<file path="src/rtl/exception_sequencer_if.sv">
// ---------------------------------------------------------------------------
// exception_sequencer_if
//   Groups the signals between the main control / datapath and the exception
//   sequencer.
//   master : control/datapath side. It drives the exception flags, the
//            control unit's address-select code, the PC and the memory data.
//            It receives the mux select, the EPC/PC write strobes and values,
//            the cause, busy and exc_done.
//   slave  : exception sequencer side (the mirror of master).
// ---------------------------------------------------------------------------
interface exception_sequencer_if;
   logic        overflow;
   logic        div_zero;
   logic        bad_opcode;
   logic [2:0]  ctrl_iord;
   logic [31:0] pc_in;
   logic [31:0] mem_data;

   logic [2:0]  iord;
   logic        epc_wr;
   logic [31:0] epc_value;
   logic [1:0]  cause;
   logic        pc_wr;
   logic [31:0] pc_value;
   logic        busy;
   logic        exc_done;

   modport master (
      output overflow, div_zero, bad_opcode, ctrl_iord, pc_in, mem_data,
      input  iord, epc_wr, epc_value, cause, pc_wr, pc_value, busy, exc_done
   );

   modport slave (
      input  overflow, div_zero, bad_opcode, ctrl_iord, pc_in, mem_data,
      output iord, epc_wr, epc_value, cause, pc_wr, pc_value, busy, exc_done
   );
endinterface

</file>
<file path="src/rtl/exception_sequencer.sv">
// ---------------------------------------------------------------------------
// exception_sequencer
//   Multicycle controller that takes over the memory address select and the
//   PC/EPC write strobes when the datapath raises an exception. While idle it
//   passes the control unit's address-select code through unchanged. On
//   overflow, divide-by-zero or bad opcode it saves PC-4 into EPC, steers the
//   address mux to the matching vector, waits MEM_WAIT extra cycles for the
//   memory, and loads the handler byte into PC.
//
// Parameters
//   MEM_WAIT : extra memory cycles after address select (0..7)
// Ports
//   clk    : system clock, rising edge
//   reset  : synchronous, active-high
//   bus    : slave modport of exception_sequencer_if
//              in : overflow, div_zero, bad_opcode, ctrl_iord, pc_in, mem_data
//              out: iord, epc_wr, epc_value, cause, pc_wr, pc_value, busy,
//                   exc_done
// ---------------------------------------------------------------------------
module exception_sequencer #(
   parameter int unsigned MEM_WAIT = 2
) (
   input  logic                  clk,
   input  logic                  reset,
   exception_sequencer_if.slave  bus
);

   localparam logic [2:0] WAIT_INIT = 3'(MEM_WAIT);

   typedef enum logic [2:0] {
      IDLE,
      SAVE,
      ADDR,
      LOAD,
      DONE
   } state_t;

   state_t      state;
   state_t      state_nxt;
   logic [2:0]  wait_cnt;
   logic [1:0]  cause_r;
   logic [31:0] epc_r;
   logic [31:0] pc_r;

   logic        flag_any;
   logic [2:0]  vec_sel;

   logic [2:0]  iord_c;
   logic        epc_wr_c;
   logic        pc_wr_c;
   logic        busy_c;
   logic        exc_done_c;

   // Priority encode the exception flags: overflow > div_zero > bad_opcode.
   function automatic logic [1:0] cause_sel(input logic ov, input logic dz,
                                             input logic bo);
      logic [1:0] c;
      c = 2'd0;
      if (ov)      c = 2'd1;
      else if (dz) c = 2'd2;
      else if (bo) c = 2'd3;
      return c;
   endfunction

   assign flag_any = bus.overflow | bus.div_zero | bus.bad_opcode;
   // Vector codes 2/3/4 sit directly above the cause codes 1/2/3.
   assign vec_sel  = {1'b0, cause_r} + 3'd1;

   always_ff @(posedge clk) begin
      if (reset) begin
         state    <= IDLE;
         wait_cnt <= 3'd0;
         cause_r  <= 2'd0;
         epc_r    <= 32'd0;
         pc_r     <= 32'd0;
      end else begin
         state <= state_nxt;
         case (state)
            IDLE: begin
               if (flag_any) begin
                  cause_r <= cause_sel(bus.overflow, bus.div_zero, bus.bad_opcode);
                  // pc_in is already PC+4; EPC gets the faulting instruction.
                  epc_r   <= bus.pc_in - 32'd4;
               end
            end
            SAVE: wait_cnt <= WAIT_INIT;
            ADDR: begin
               if (wait_cnt != 3'd0) begin
                  wait_cnt <= wait_cnt - 3'd1;
               end else begin
                  // Last ADDR cycle: memory data is valid now.
                  pc_r <= {24'd0, bus.mem_data[7:0]};
               end
            end
            default: ;
         endcase
      end
   end

   always_comb begin
      state_nxt  = state;
      iord_c     = 3'd0;
      epc_wr_c   = 1'b0;
      pc_wr_c    = 1'b0;
      busy_c     = 1'b1;
      exc_done_c = 1'b0;
      case (state)
         IDLE: begin
            busy_c = 1'b0;
            iord_c = bus.ctrl_iord;
            if (flag_any) state_nxt = SAVE;
         end
         SAVE: begin
            epc_wr_c  = 1'b1;
            state_nxt = ADDR;
         end
         ADDR: begin
            iord_c = vec_sel;
            if (wait_cnt == 3'd0) state_nxt = LOAD;
         end
         LOAD: begin
            iord_c    = vec_sel;
            pc_wr_c   = 1'b1;
            state_nxt = DONE;
         end
         DONE: begin
            exc_done_c = 1'b1;
            state_nxt  = IDLE;
         end
         default: state_nxt = IDLE;
      endcase
      // A reset cycle must never emit a strobe, whatever state it interrupts.
      if (reset) begin
         iord_c     = 3'd0;
         epc_wr_c   = 1'b0;
         pc_wr_c    = 1'b0;
         busy_c     = 1'b0;
         exc_done_c = 1'b0;
      end
   end

   assign bus.iord      = iord_c;
   assign bus.epc_wr    = epc_wr_c;
   assign bus.epc_value = epc_r;
   assign bus.cause     = cause_r;
   assign bus.pc_wr     = pc_wr_c;
   assign bus.pc_value  = pc_r;
   assign bus.busy      = busy_c;
   assign bus.exc_done  = exc_done_c;

endmodule

</file>
<file path="src/flat_wrapper.sv">
// flat-port wrapper written by rule: the top's interface ports become plain ports
module exception_sequencer_flat 
#(
   parameter int unsigned MEM_WAIT = 2
)
  (clk, reset, bus_overflow, bus_div_zero, bus_bad_opcode, bus_ctrl_iord, bus_pc_in, bus_mem_data, bus_iord, bus_epc_wr, bus_epc_value, bus_cause, bus_pc_wr, bus_pc_value, bus_busy, bus_exc_done);
  exception_sequencer_if bus_i ();
  input  logic clk;
  input  logic reset;
  input wire logic [$bits(bus_i.overflow)-1:0] bus_overflow;
  input wire logic [$bits(bus_i.div_zero)-1:0] bus_div_zero;
  input wire logic [$bits(bus_i.bad_opcode)-1:0] bus_bad_opcode;
  input wire logic [$bits(bus_i.ctrl_iord)-1:0] bus_ctrl_iord;
  input wire logic [$bits(bus_i.pc_in)-1:0] bus_pc_in;
  input wire logic [$bits(bus_i.mem_data)-1:0] bus_mem_data;
  output wire logic [$bits(bus_i.iord)-1:0] bus_iord;
  output wire logic [$bits(bus_i.epc_wr)-1:0] bus_epc_wr;
  output wire logic [$bits(bus_i.epc_value)-1:0] bus_epc_value;
  output wire logic [$bits(bus_i.cause)-1:0] bus_cause;
  output wire logic [$bits(bus_i.pc_wr)-1:0] bus_pc_wr;
  output wire logic [$bits(bus_i.pc_value)-1:0] bus_pc_value;
  output wire logic [$bits(bus_i.busy)-1:0] bus_busy;
  output wire logic [$bits(bus_i.exc_done)-1:0] bus_exc_done;
  assign bus_i.overflow = bus_overflow;
  assign bus_i.div_zero = bus_div_zero;
  assign bus_i.bad_opcode = bus_bad_opcode;
  assign bus_i.ctrl_iord = bus_ctrl_iord;
  assign bus_i.pc_in = bus_pc_in;
  assign bus_i.mem_data = bus_mem_data;
  assign bus_iord = bus_i.iord;
  assign bus_epc_wr = bus_i.epc_wr;
  assign bus_epc_value = bus_i.epc_value;
  assign bus_cause = bus_i.cause;
  assign bus_pc_wr = bus_i.pc_wr;
  assign bus_pc_value = bus_i.pc_value;
  assign bus_busy = bus_i.busy;
  assign bus_exc_done = bus_i.exc_done;
  exception_sequencer #(.MEM_WAIT(MEM_WAIT)) u_core (.clk(clk), .reset(reset), .bus(bus_i));
endmodule
</file>
<file path="config.mk">
export PLATFORM = ihp-sg13g2
export DESIGN_NAME = exception_sequencer_flat
export DESIGN_NICKNAME = d
export VERILOG_FILES = /design/src/rtl/exception_sequencer_if.sv /design/src/rtl/exception_sequencer.sv /design/src/flat_wrapper.sv
export SDC_FILE = /design/constraint.sdc
export NUM_CORES = 1
export LEC_CHECK = 0
export BUFFER_PORTS_ARGS = -buffer_cell sg13g2_buf_2
export CORE_ASPECT_RATIO = 1.25
export CORE_MARGIN = 22
export CORE_UTILIZATION = 50
export DETAILED_ROUTE_END_ITERATION = 10
export PLACE_DENSITY = 0.85
export SLEW_MARGIN = 20
export SYNTH_ARGS = -nofsm -noshare
export SYNTH_HDL_FRONTEND = slang
export SYNTH_SLANG_ARGS = --single-unit
</file>
<file path="constraint.sdc">
create_clock -name clk -period 2.9 [get_ports clk]
set_input_delay 0.58 -clock clk [delete_from_list [all_inputs] [get_ports clk]]
set_output_delay 0.58 -clock clk [all_outputs]
set_load 0.05 [all_outputs]
</file>
# Word-level counts from Yosys, hierarchy flattened
# Index checks and enable logic that the tools add are counted.
# Widths: inputs -> output; s select.
# op_classes
n_bitwise,3
muxes,18
reduce_logical,9
n_eq_ne,7
addsub,3
# ops
operator,count
$sub 32x3->32 const B,1
$mux 3,4
$pmux 3 s2,2
$pmux 3 s4,1
$mux 1,8
$reduce_and 2->1,4
$eq 3x2->1 const B,2
$logic_not 3->1,2
$mux 2,3
$ne 2x1->1 const B,3
$add 2x1->3 const B,1
$eq 3x1->1 const B,1
$eq 3x3->1 const B,1
$reduce_bool 3->1,1
$sub 3x1->3 const B,1
$or 1x1->1,2
$reduce_bool 2->1,1
$reduce_or 2->1,1
$not 1->1,1
# totals
ff_bits,48

# Longest topological paths before layout
# Gate-level depths: netlist of the first run.
# depth
ltp_word,4
depth_mapped,8
mapped_depth_nobuf,5

# Least setup slack after synthesis of the first run
# Ideal clock, no wire load.
# synth_timing
kind,input-to-output
startpoint,input port reset
endpoint,output port bus_epc_wr
required_ps,2320
cell_stages,5
slack_ps,841
arrival_time_ps,1479
path_cell_list,buf_1 > inv_1 > buf_1 > nand2_1 > nor3_1
# synth_between
elab_chain_cells,1
# synth_lines
item,line_no,rtl
from (decl),flat_wrapper.sv:9,input logic reset;
$mux 1,exception_sequencer.sv:133,if (reset) begin
to (decl),flat_wrapper.sv:17,output wire logic [$bits(bus_i.epc_wr)-1:0] bus_epc_wr;
# Every way passes these cells.

# Worst setup path after layout of the first run
# layout_timing
startpoint,input port bus_pc_in[2]
endpoint,register u_core.epc_r[30] (netlist: u_core.bus.epc_value[30])
# layout_between
elab_chain_cells,1
# layout_lines
item,line_no,rtl
from (decl),flat_wrapper.sv:14,input wire logic [$bits(bus_i.pc_in)-1:0] bus_pc_in;
$sub 32x3->32,exception_sequencer.sv:83,epc_r <= bus.pc_in - 32'd4;
to (signal assigned),exception_sequencer.sv:83,
to (decl),exception_sequencer.sv:42,logic [31:0] epc_r;
# Every way passes these cells.
# A chain may end at the register's enable or synchronous reset.

==> results of run 1 <==
[cells in the mapped netlist, types with 2 or more instances]
cell,instances
xor2_1,4
o21ai_1,40
xnor2_1,15
buf_1,34
nand3_1,5
a21oi_1,46
and4_1,3
dfrbpq_1,48
a22oi_1,4
buf_2,8
nor2b_1,7
nor3_1,17
buf_4,2
or2_1,5
or3_1,2
nor4_1,9
nor3_2,2
nand2b_1,5
and2_1,2
nor2_1,14
inv_1,7
a221oi_1,2
nand2_1,26
or4_1,2
[sequential cells by signal (all words and copies together), names as in the netlist]
| name | count |
|---|---|
| u_core.state | 3 |
| u_core.bus.epc_value | 32 |
| u_core.bus.pc_value | 8 |
| u_core.bus.cause | 2 |
| u_core.wait_cnt | 3 |
[kinds of logic after synthesis]
| group | Yosys count |
|---|---|
| and+or+nand+nor | 102 |
| AOI/OAI and AO/OA | 93 |
| buffers and inverters | 51 |
| DFF | 48 |
| xor gates and xnor gates | 19 |
| other | 2 |
[power breakdown]
part	total [W]	switching, W	internal, W
clock network	0.000250	0.000136	0.000114
registers	0.00125	0.0000814	0.00117
logic	0.000955	0.000691	0.000264
total	0.00245	0.000908	0.00155
[final cells by class]
cell class                 instances  area [µm²]  area share, %
clock buffer                       9         131           2.13
multi-input combinational        214        2080           33.8
tie                               72         523           8.51
sequential                        48        2350           38.3
inverter                           7        38.1          0.620
timing repair buffer             117        1020           16.7
[worst min-delay path, stage by stage, from the launching register on]
cell	delay, ns
dfrbpq_1	0.19
nand2_1	0.04
a21oi_1	0.03
[worst paths after layout]
check | start | endpoint
setup / recovery | bus_pc_in[2] | u_core.bus.epc_value[30]
hold / removal | u_core.wait_cnt[2] | u_core.wait_cnt[2]
setup reg to reg | u_core.state[2] | u_core.bus.epc_value[23]
hold reg to reg | u_core.wait_cnt[2] | u_core.wait_cnt[2]
[through the flow]
stage / total power, W / util [%] / instance area, µm² / cells
detailed placement: 0.00222 / 65.0 / 6010 / 458
global route: 0.00259 / 66.4 / 6140 / 467
CTS: 0.00248 / 66.4 / 6140 / 467
global placement: 0.00220 / 65.0 / 6010 / 458
floorplan: 0.00194 / - / 5340 / 385
finish: 0.00245 / 66.4 / 6140 / 467
[per-layer routing]
metal / GRT usage, % / part of all wire [%] / up-vias
Metal3: 11.1 / 42 / 44
Metal5: 0 / 0 / -
Metal2: 20.6 / 55 / 1123
Metal1: - / - / 1335
Metal4: 0 / 2.7 / 0
==> impl_metrics.tcl, run 1 <==
set metrics [dict create \
    core_um2 9250 \
    n_fill_cell 495 \
    route.detailed.drc 0 \
    place_ws_ns 0.738 \
    synthFlopType "dfrbpq_1" \
    synth-seq-area-share_pct 48.7 \
    worstSkewPairLatency_ns 0.22 \
    drv_fanout 0 \
    synth_comb_area_leader "simple AND/OR/NAND/NOR gates" \
    outcome "complete, no violations" \
    netlist.top_cell.by_area "dfrbpq_1" \
    skew_ns 0.00253 \
    synth-warning-count 1 \
    fin_hold_ws_ns 0.292 \
    die_h_um 154 \
    antenna_cells 0 \
    path_buf_inv 3 \
    arrival_ns 2.03 \
    final_hold_viol_count 0 \
    grt_antenna_before_repair 0 \
    critPathRequiredTime_ns 3.01 \
    cts_sinks 48 \
    wl_per_cell_um 24.1 \
    synthMuxAreaShare_pct 0 \
    detailed_place_hpwl_mm 9.45 \
    cp_top_family "simple AND/OR/NAND/NOR gates" \
    mostFrequentLayoutCells "buf_2, dfrbpq_1, tiehi" \
    taps 0 \
    cts_tree "built" \
    drv_slew 0 \
    gp_congestion 0.577 \
    synth.area.top_cells "dfrbpq_1, a21oi_1, o21ai_1" \
    postCtsSetupBuffers 0 \
    yosys_register_bits 48 \
    cts_resized 0 \
    min_path_cells 2 \
    relSlewSlack_pct 84.3 \
    holdBufCountCts 0 \
    crit_type "input pin to register" \
    post_synth_instance_area_um2 4830 \
    worstSetupPathDepth 8 \
    max_clock_freq_ghz 0.520 \
    crit_chain "buf_2 -> nor4_2 -> nand3_1 -> buf_1 -> nor3_2 -> buf_1 -> and4_1 -> nor3_1" \
    fin_tns_setup_ns 0 \
    cts_root_buf "buf_4" \
    wl_metal2_mm 6.22 \
    cap_violations 0 \
    track_usage_pct 7.64 \
    finalSetupViolCount 0 \
    powerDensity_nw_per_um2 399 \
    end_kind "register" \
    grt_pass1_wl_mm 17.1 \
    p_leak_nw 219 \
    drive_above_1_share_pct 23.1 \
    start_util_pct 52.2 \
    synth_cell_types 30 \
    post-route-period-util_pct 66.3 \
    synth_top_area_share_pct 48.7 \
    overflow 0 \
    worst_slack_ns 0.979 \
    avgSynthCellArea_um2 15.3 \
    routed_via_density 5.36 \
    h-tree-depth 3 \
    synthCells 315 \
    critical_path.slowest_cell "nand3_1" \
    reg2reg_depth 7 \
    placementRows 28 \
    final_common_cell "buf_2" \
    ant_nets 0 \
    die_area_um2 20300 \
    worst_path_most_repeated_cell "buf_1" \
    synth_compound_area_share_pct 17.9 \
    clock_path_buffers 2 \
    layout.nets 541 \
    drtIter0Drc 122 \
    regToRegSetupSlack_ns 1.35 \
    num_vias 2502 \
    hp-class "register to register" \
    clk_pin_slew_ns 0.04 \
    crit_fanout 8 \
    numPortBuffers 96 \
    cts_inserted_buffers 9 \
    wl_metal4_um 308 \
    crit_path_start_kind "input pin" \
    ios 145 \
    wl_metal3_mm 4.74 \
    max_stage_delay_ns 0.37 \
    drtPass1Iterations 4 \
    totalWireLength_mm 11.3 \
    rsz0062_at_grt "no" \
    grt_pass1_vias 2566 \
    vdd_drop_max_mv 4.44 \
    syn2layout_area_growth_pct 27.2 \
    synthSimpleGateAreaFrac_pct 19.4 \
    period_needed_ns 1.92 \
    synth_xor_area_share_pct 5.71 \
    worstMarginPinSlew_ns 0.393 \
    grt_max_degree 9 \
    fp.dieW_um 132 \
]
Power figures use the tool's default switching activity.
==> run 2: changes to the inputs <==
--- a/config.mk
+++ b/config.mk
@@ -8,9 +8,9 @@
 export BUFFER_PORTS_ARGS = -buffer_cell sg13g2_buf_2
 export CORE_ASPECT_RATIO = 1.25
 export CORE_MARGIN = 22
-export CORE_UTILIZATION = 50
+export CORE_UTILIZATION = 48
 export DETAILED_ROUTE_END_ITERATION = 10
-export PLACE_DENSITY = 0.85
+export PLACE_DENSITY = 0.82
 export SLEW_MARGIN = 20
 export SYNTH_ARGS = -nofsm -noshare
 export SYNTH_HDL_FRONTEND = slang
==> constraint.sdc (replaced) <==
create_clock -name clk -period 1.8 [get_ports clk]
set_input_delay 0.36 -clock clk [delete_from_list [all_inputs] [get_ports clk]]
set_output_delay 0.36 -clock clk [all_outputs]
set_load 0.05 [all_outputs]
==> run 2 against run 1 <==
Net effect: worst hold slack got worse by 0.0013 ns; die area is 2.9% higher; register-to-register slack lost 0.95 ns; critical path type is now register to output port; global-route usage increased by 0.097 points; largest power group unchanged; largest cell class unchanged.
==> impl_metrics.tcl, run 2 (synthesized netlist as in run 1, its figures left out) <==
set metrics [dict create \
    outcome "complete, no violations" \
    critPathRequiredTime_ns 1.44 \
    drive_above_1_share_pct 23.8 \
    rsz0062_at_grt "no" \
    start_util_pct 49.4 \
    power_w 0.00399 \
    cap_violations 0 \
    gp_congestion 0.567 \
    wl_metal3_mm 4.78 \
    cts_sinks 48 \
    holdBufCountCts 0 \
    vdd_drop_max_mv 3.64 \
    clk_pin_slew_ns 0.05 \
    drtPass1Iterations 4 \
    final_common_cell "buf_2" \
    syn2layout_area_growth_pct 27.9 \
    finalSetupViolCount 0 \
    overflow 0 \
    final_hold_viol_count 0 \
    numPortBuffers 96 \
    crit_end "bus_iord[2]" \
    regToRegSetupSlack_ns 0.40 \
    wl_per_cell_um 24.7 \
    worstSkewPairLatency_ns 0.24 \
    cts_resized 0 \
    drv_slew 0 \
    track_usage_pct 7.74 \
    crit_chain "nor2b_1 -> nand3_1 -> a21oi_1 -> buf_2" \
    cts_root_buf "buf_4" \
    ant_nets 0 \
    drtIter0Drc 157 \
    wl_metal2_mm 6.65 \
    wl_metal4_um 208 \
    mostFrequentLayoutCells "buf_2, dfrbpq_1, tiehi" \
    postCtsSetupBuffers 0 \
    arrival_ns 1.20 \
    period_needed_ns 1.56 \
    routed_via_density 5.32 \
    route.detailed.drc 0 \
    powerDensity_nw_per_um2 646 \
    relSlewSlack_pct 84.5 \
    critical_path.slowest_cell "dfrbpq_1" \
    r2r-end "u_core.bus.epc_value[10]" \
    crit_fanout 8 \
    fp.dieW_um 134 \
    p_leak_nw 251 \
    cp-startpoint "u_core.state[1]" \
    die_area_um2 20900 \
    layout.nets 545 \
    end_kind "output port" \
    die_h_um 156 \
    skew_ns 0.00540 \
    r2r_start "u_core.state[2]" \
    cts_inserted_buffers 9 \
    taps 0 \
    h-tree-depth 3 \
    max_clock_freq_ghz 0.639 \
    totalWireLength_mm 11.6 \
    clock_path_buffers 2 \
    placementRows 29 \
    worstMarginPinSlew_ns 0.390 \
    post-route-period-util_pct 86.9 \
    grt_pass1_vias 2482 \
    crit_path_start_kind "register" \
    max_stage_delay_ns 0.29 \
    antenna_cells 0 \
    detailed_place_hpwl_mm 9.77 \
    cts_tree "built" \
    crit_type "register to output port" \
    num_vias 2506 \
    hp-class "input pin to register" \
    ios 145 \
    drv_fanout 0 \
    grt_max_degree 9 \
    reg2reg_depth 6 \
    grt_antenna_before_repair 0 \
    grt_pass1_wl_mm 17.2 \
    largest_reg_flops 32 \
    core_um2 9790 \
    fin_tns_setup_ns 0 \
]
run 2: cell types whose count changed in the layout (fill, tap and decap cells not counted), sizes merged:
cell	change
buf	+4
run 2: report_power, final:
group,total (W),internal [W],switching (W)
Clock,0.000413,0.000184,0.000229
Combinational,0.00156,0.000432,0.00113
Sequential,0.00202,0.00188,0.000138
Total,0.00399,0.00250,0.00150
run 2: layer usage:
metal | part of all wire (%) | GRT usage, % | vias to the layer above
Metal5 | 0 | 0 | -
Metal4 | 1.8 | 0.160 | 0
Metal3 | 41 | 11.0 | 44
Metal2 | 57 | 21.1 | 1117
Metal1 | - | - | 1345
run 2: cell type report:
| cell class | count | area [µm²] |
|---|---|---|
| Multi-Input combinational cell | 214 | 2080 |
| Clock buffer | 9 | 131 |
| Fill cell | 545 | 3610 |
| Tie cell | 72 | 523 |
| Timing Repair Buffer | 121 | 1060 |
| Inverter | 7 | 38.1 |
| Sequential cell | 48 | 2350 |
run 2: stage by stage:
stage / hold WS [ns] / util (%) / worst slack, ns / instances / area, µm²
4_1_cts: 0.280 / 63.1 / 0.231 / 471 / 6180
2_1_floorplan: 0.259 / - / 0.181 / 385 / 5340
5_1_grt: 0.272 / 63.1 / 0.127 / 471 / 6180
3_5_place_dp: 0.287 / 61.8 / 0.208 / 462 / 6050
6_report: 0.290 / 63.1 / 0.235 / 471 / 6180
3_3_place_gp: 0.270 / 61.8 / 0.231 / 462 / 6050
run 2: worst min path at each step:
stage	start	cells after the start	slack, ns	end
2_1_floorplan	u_core.wait_cnt[2]	2	0.26	u_core.wait_cnt[2]
3_3_place_gp	u_core.wait_cnt[2]	2	0.27	u_core.wait_cnt[2]
3_5_place_dp	u_core.wait_cnt[2]	2	0.29	u_core.wait_cnt[2]
4_1_cts	bus_pc_in[0]	3	0.28	u_core.bus.epc_value[0]
5_1_grt	bus_overflow	2	0.27	u_core.bus.cause[1]
6_report	bus_pc_in[0]	3	0.29	u_core.bus.epc_value[0]
run 2: worst max-delay path: cells and delay by family, from the launching register on:
family	cells	cell delay [ns]
AOI/OAI and AO/OA	1	0.09
DFF	1	0.29
buffers and inverters	1	0.17
and+or+nand+nor	2	0.42
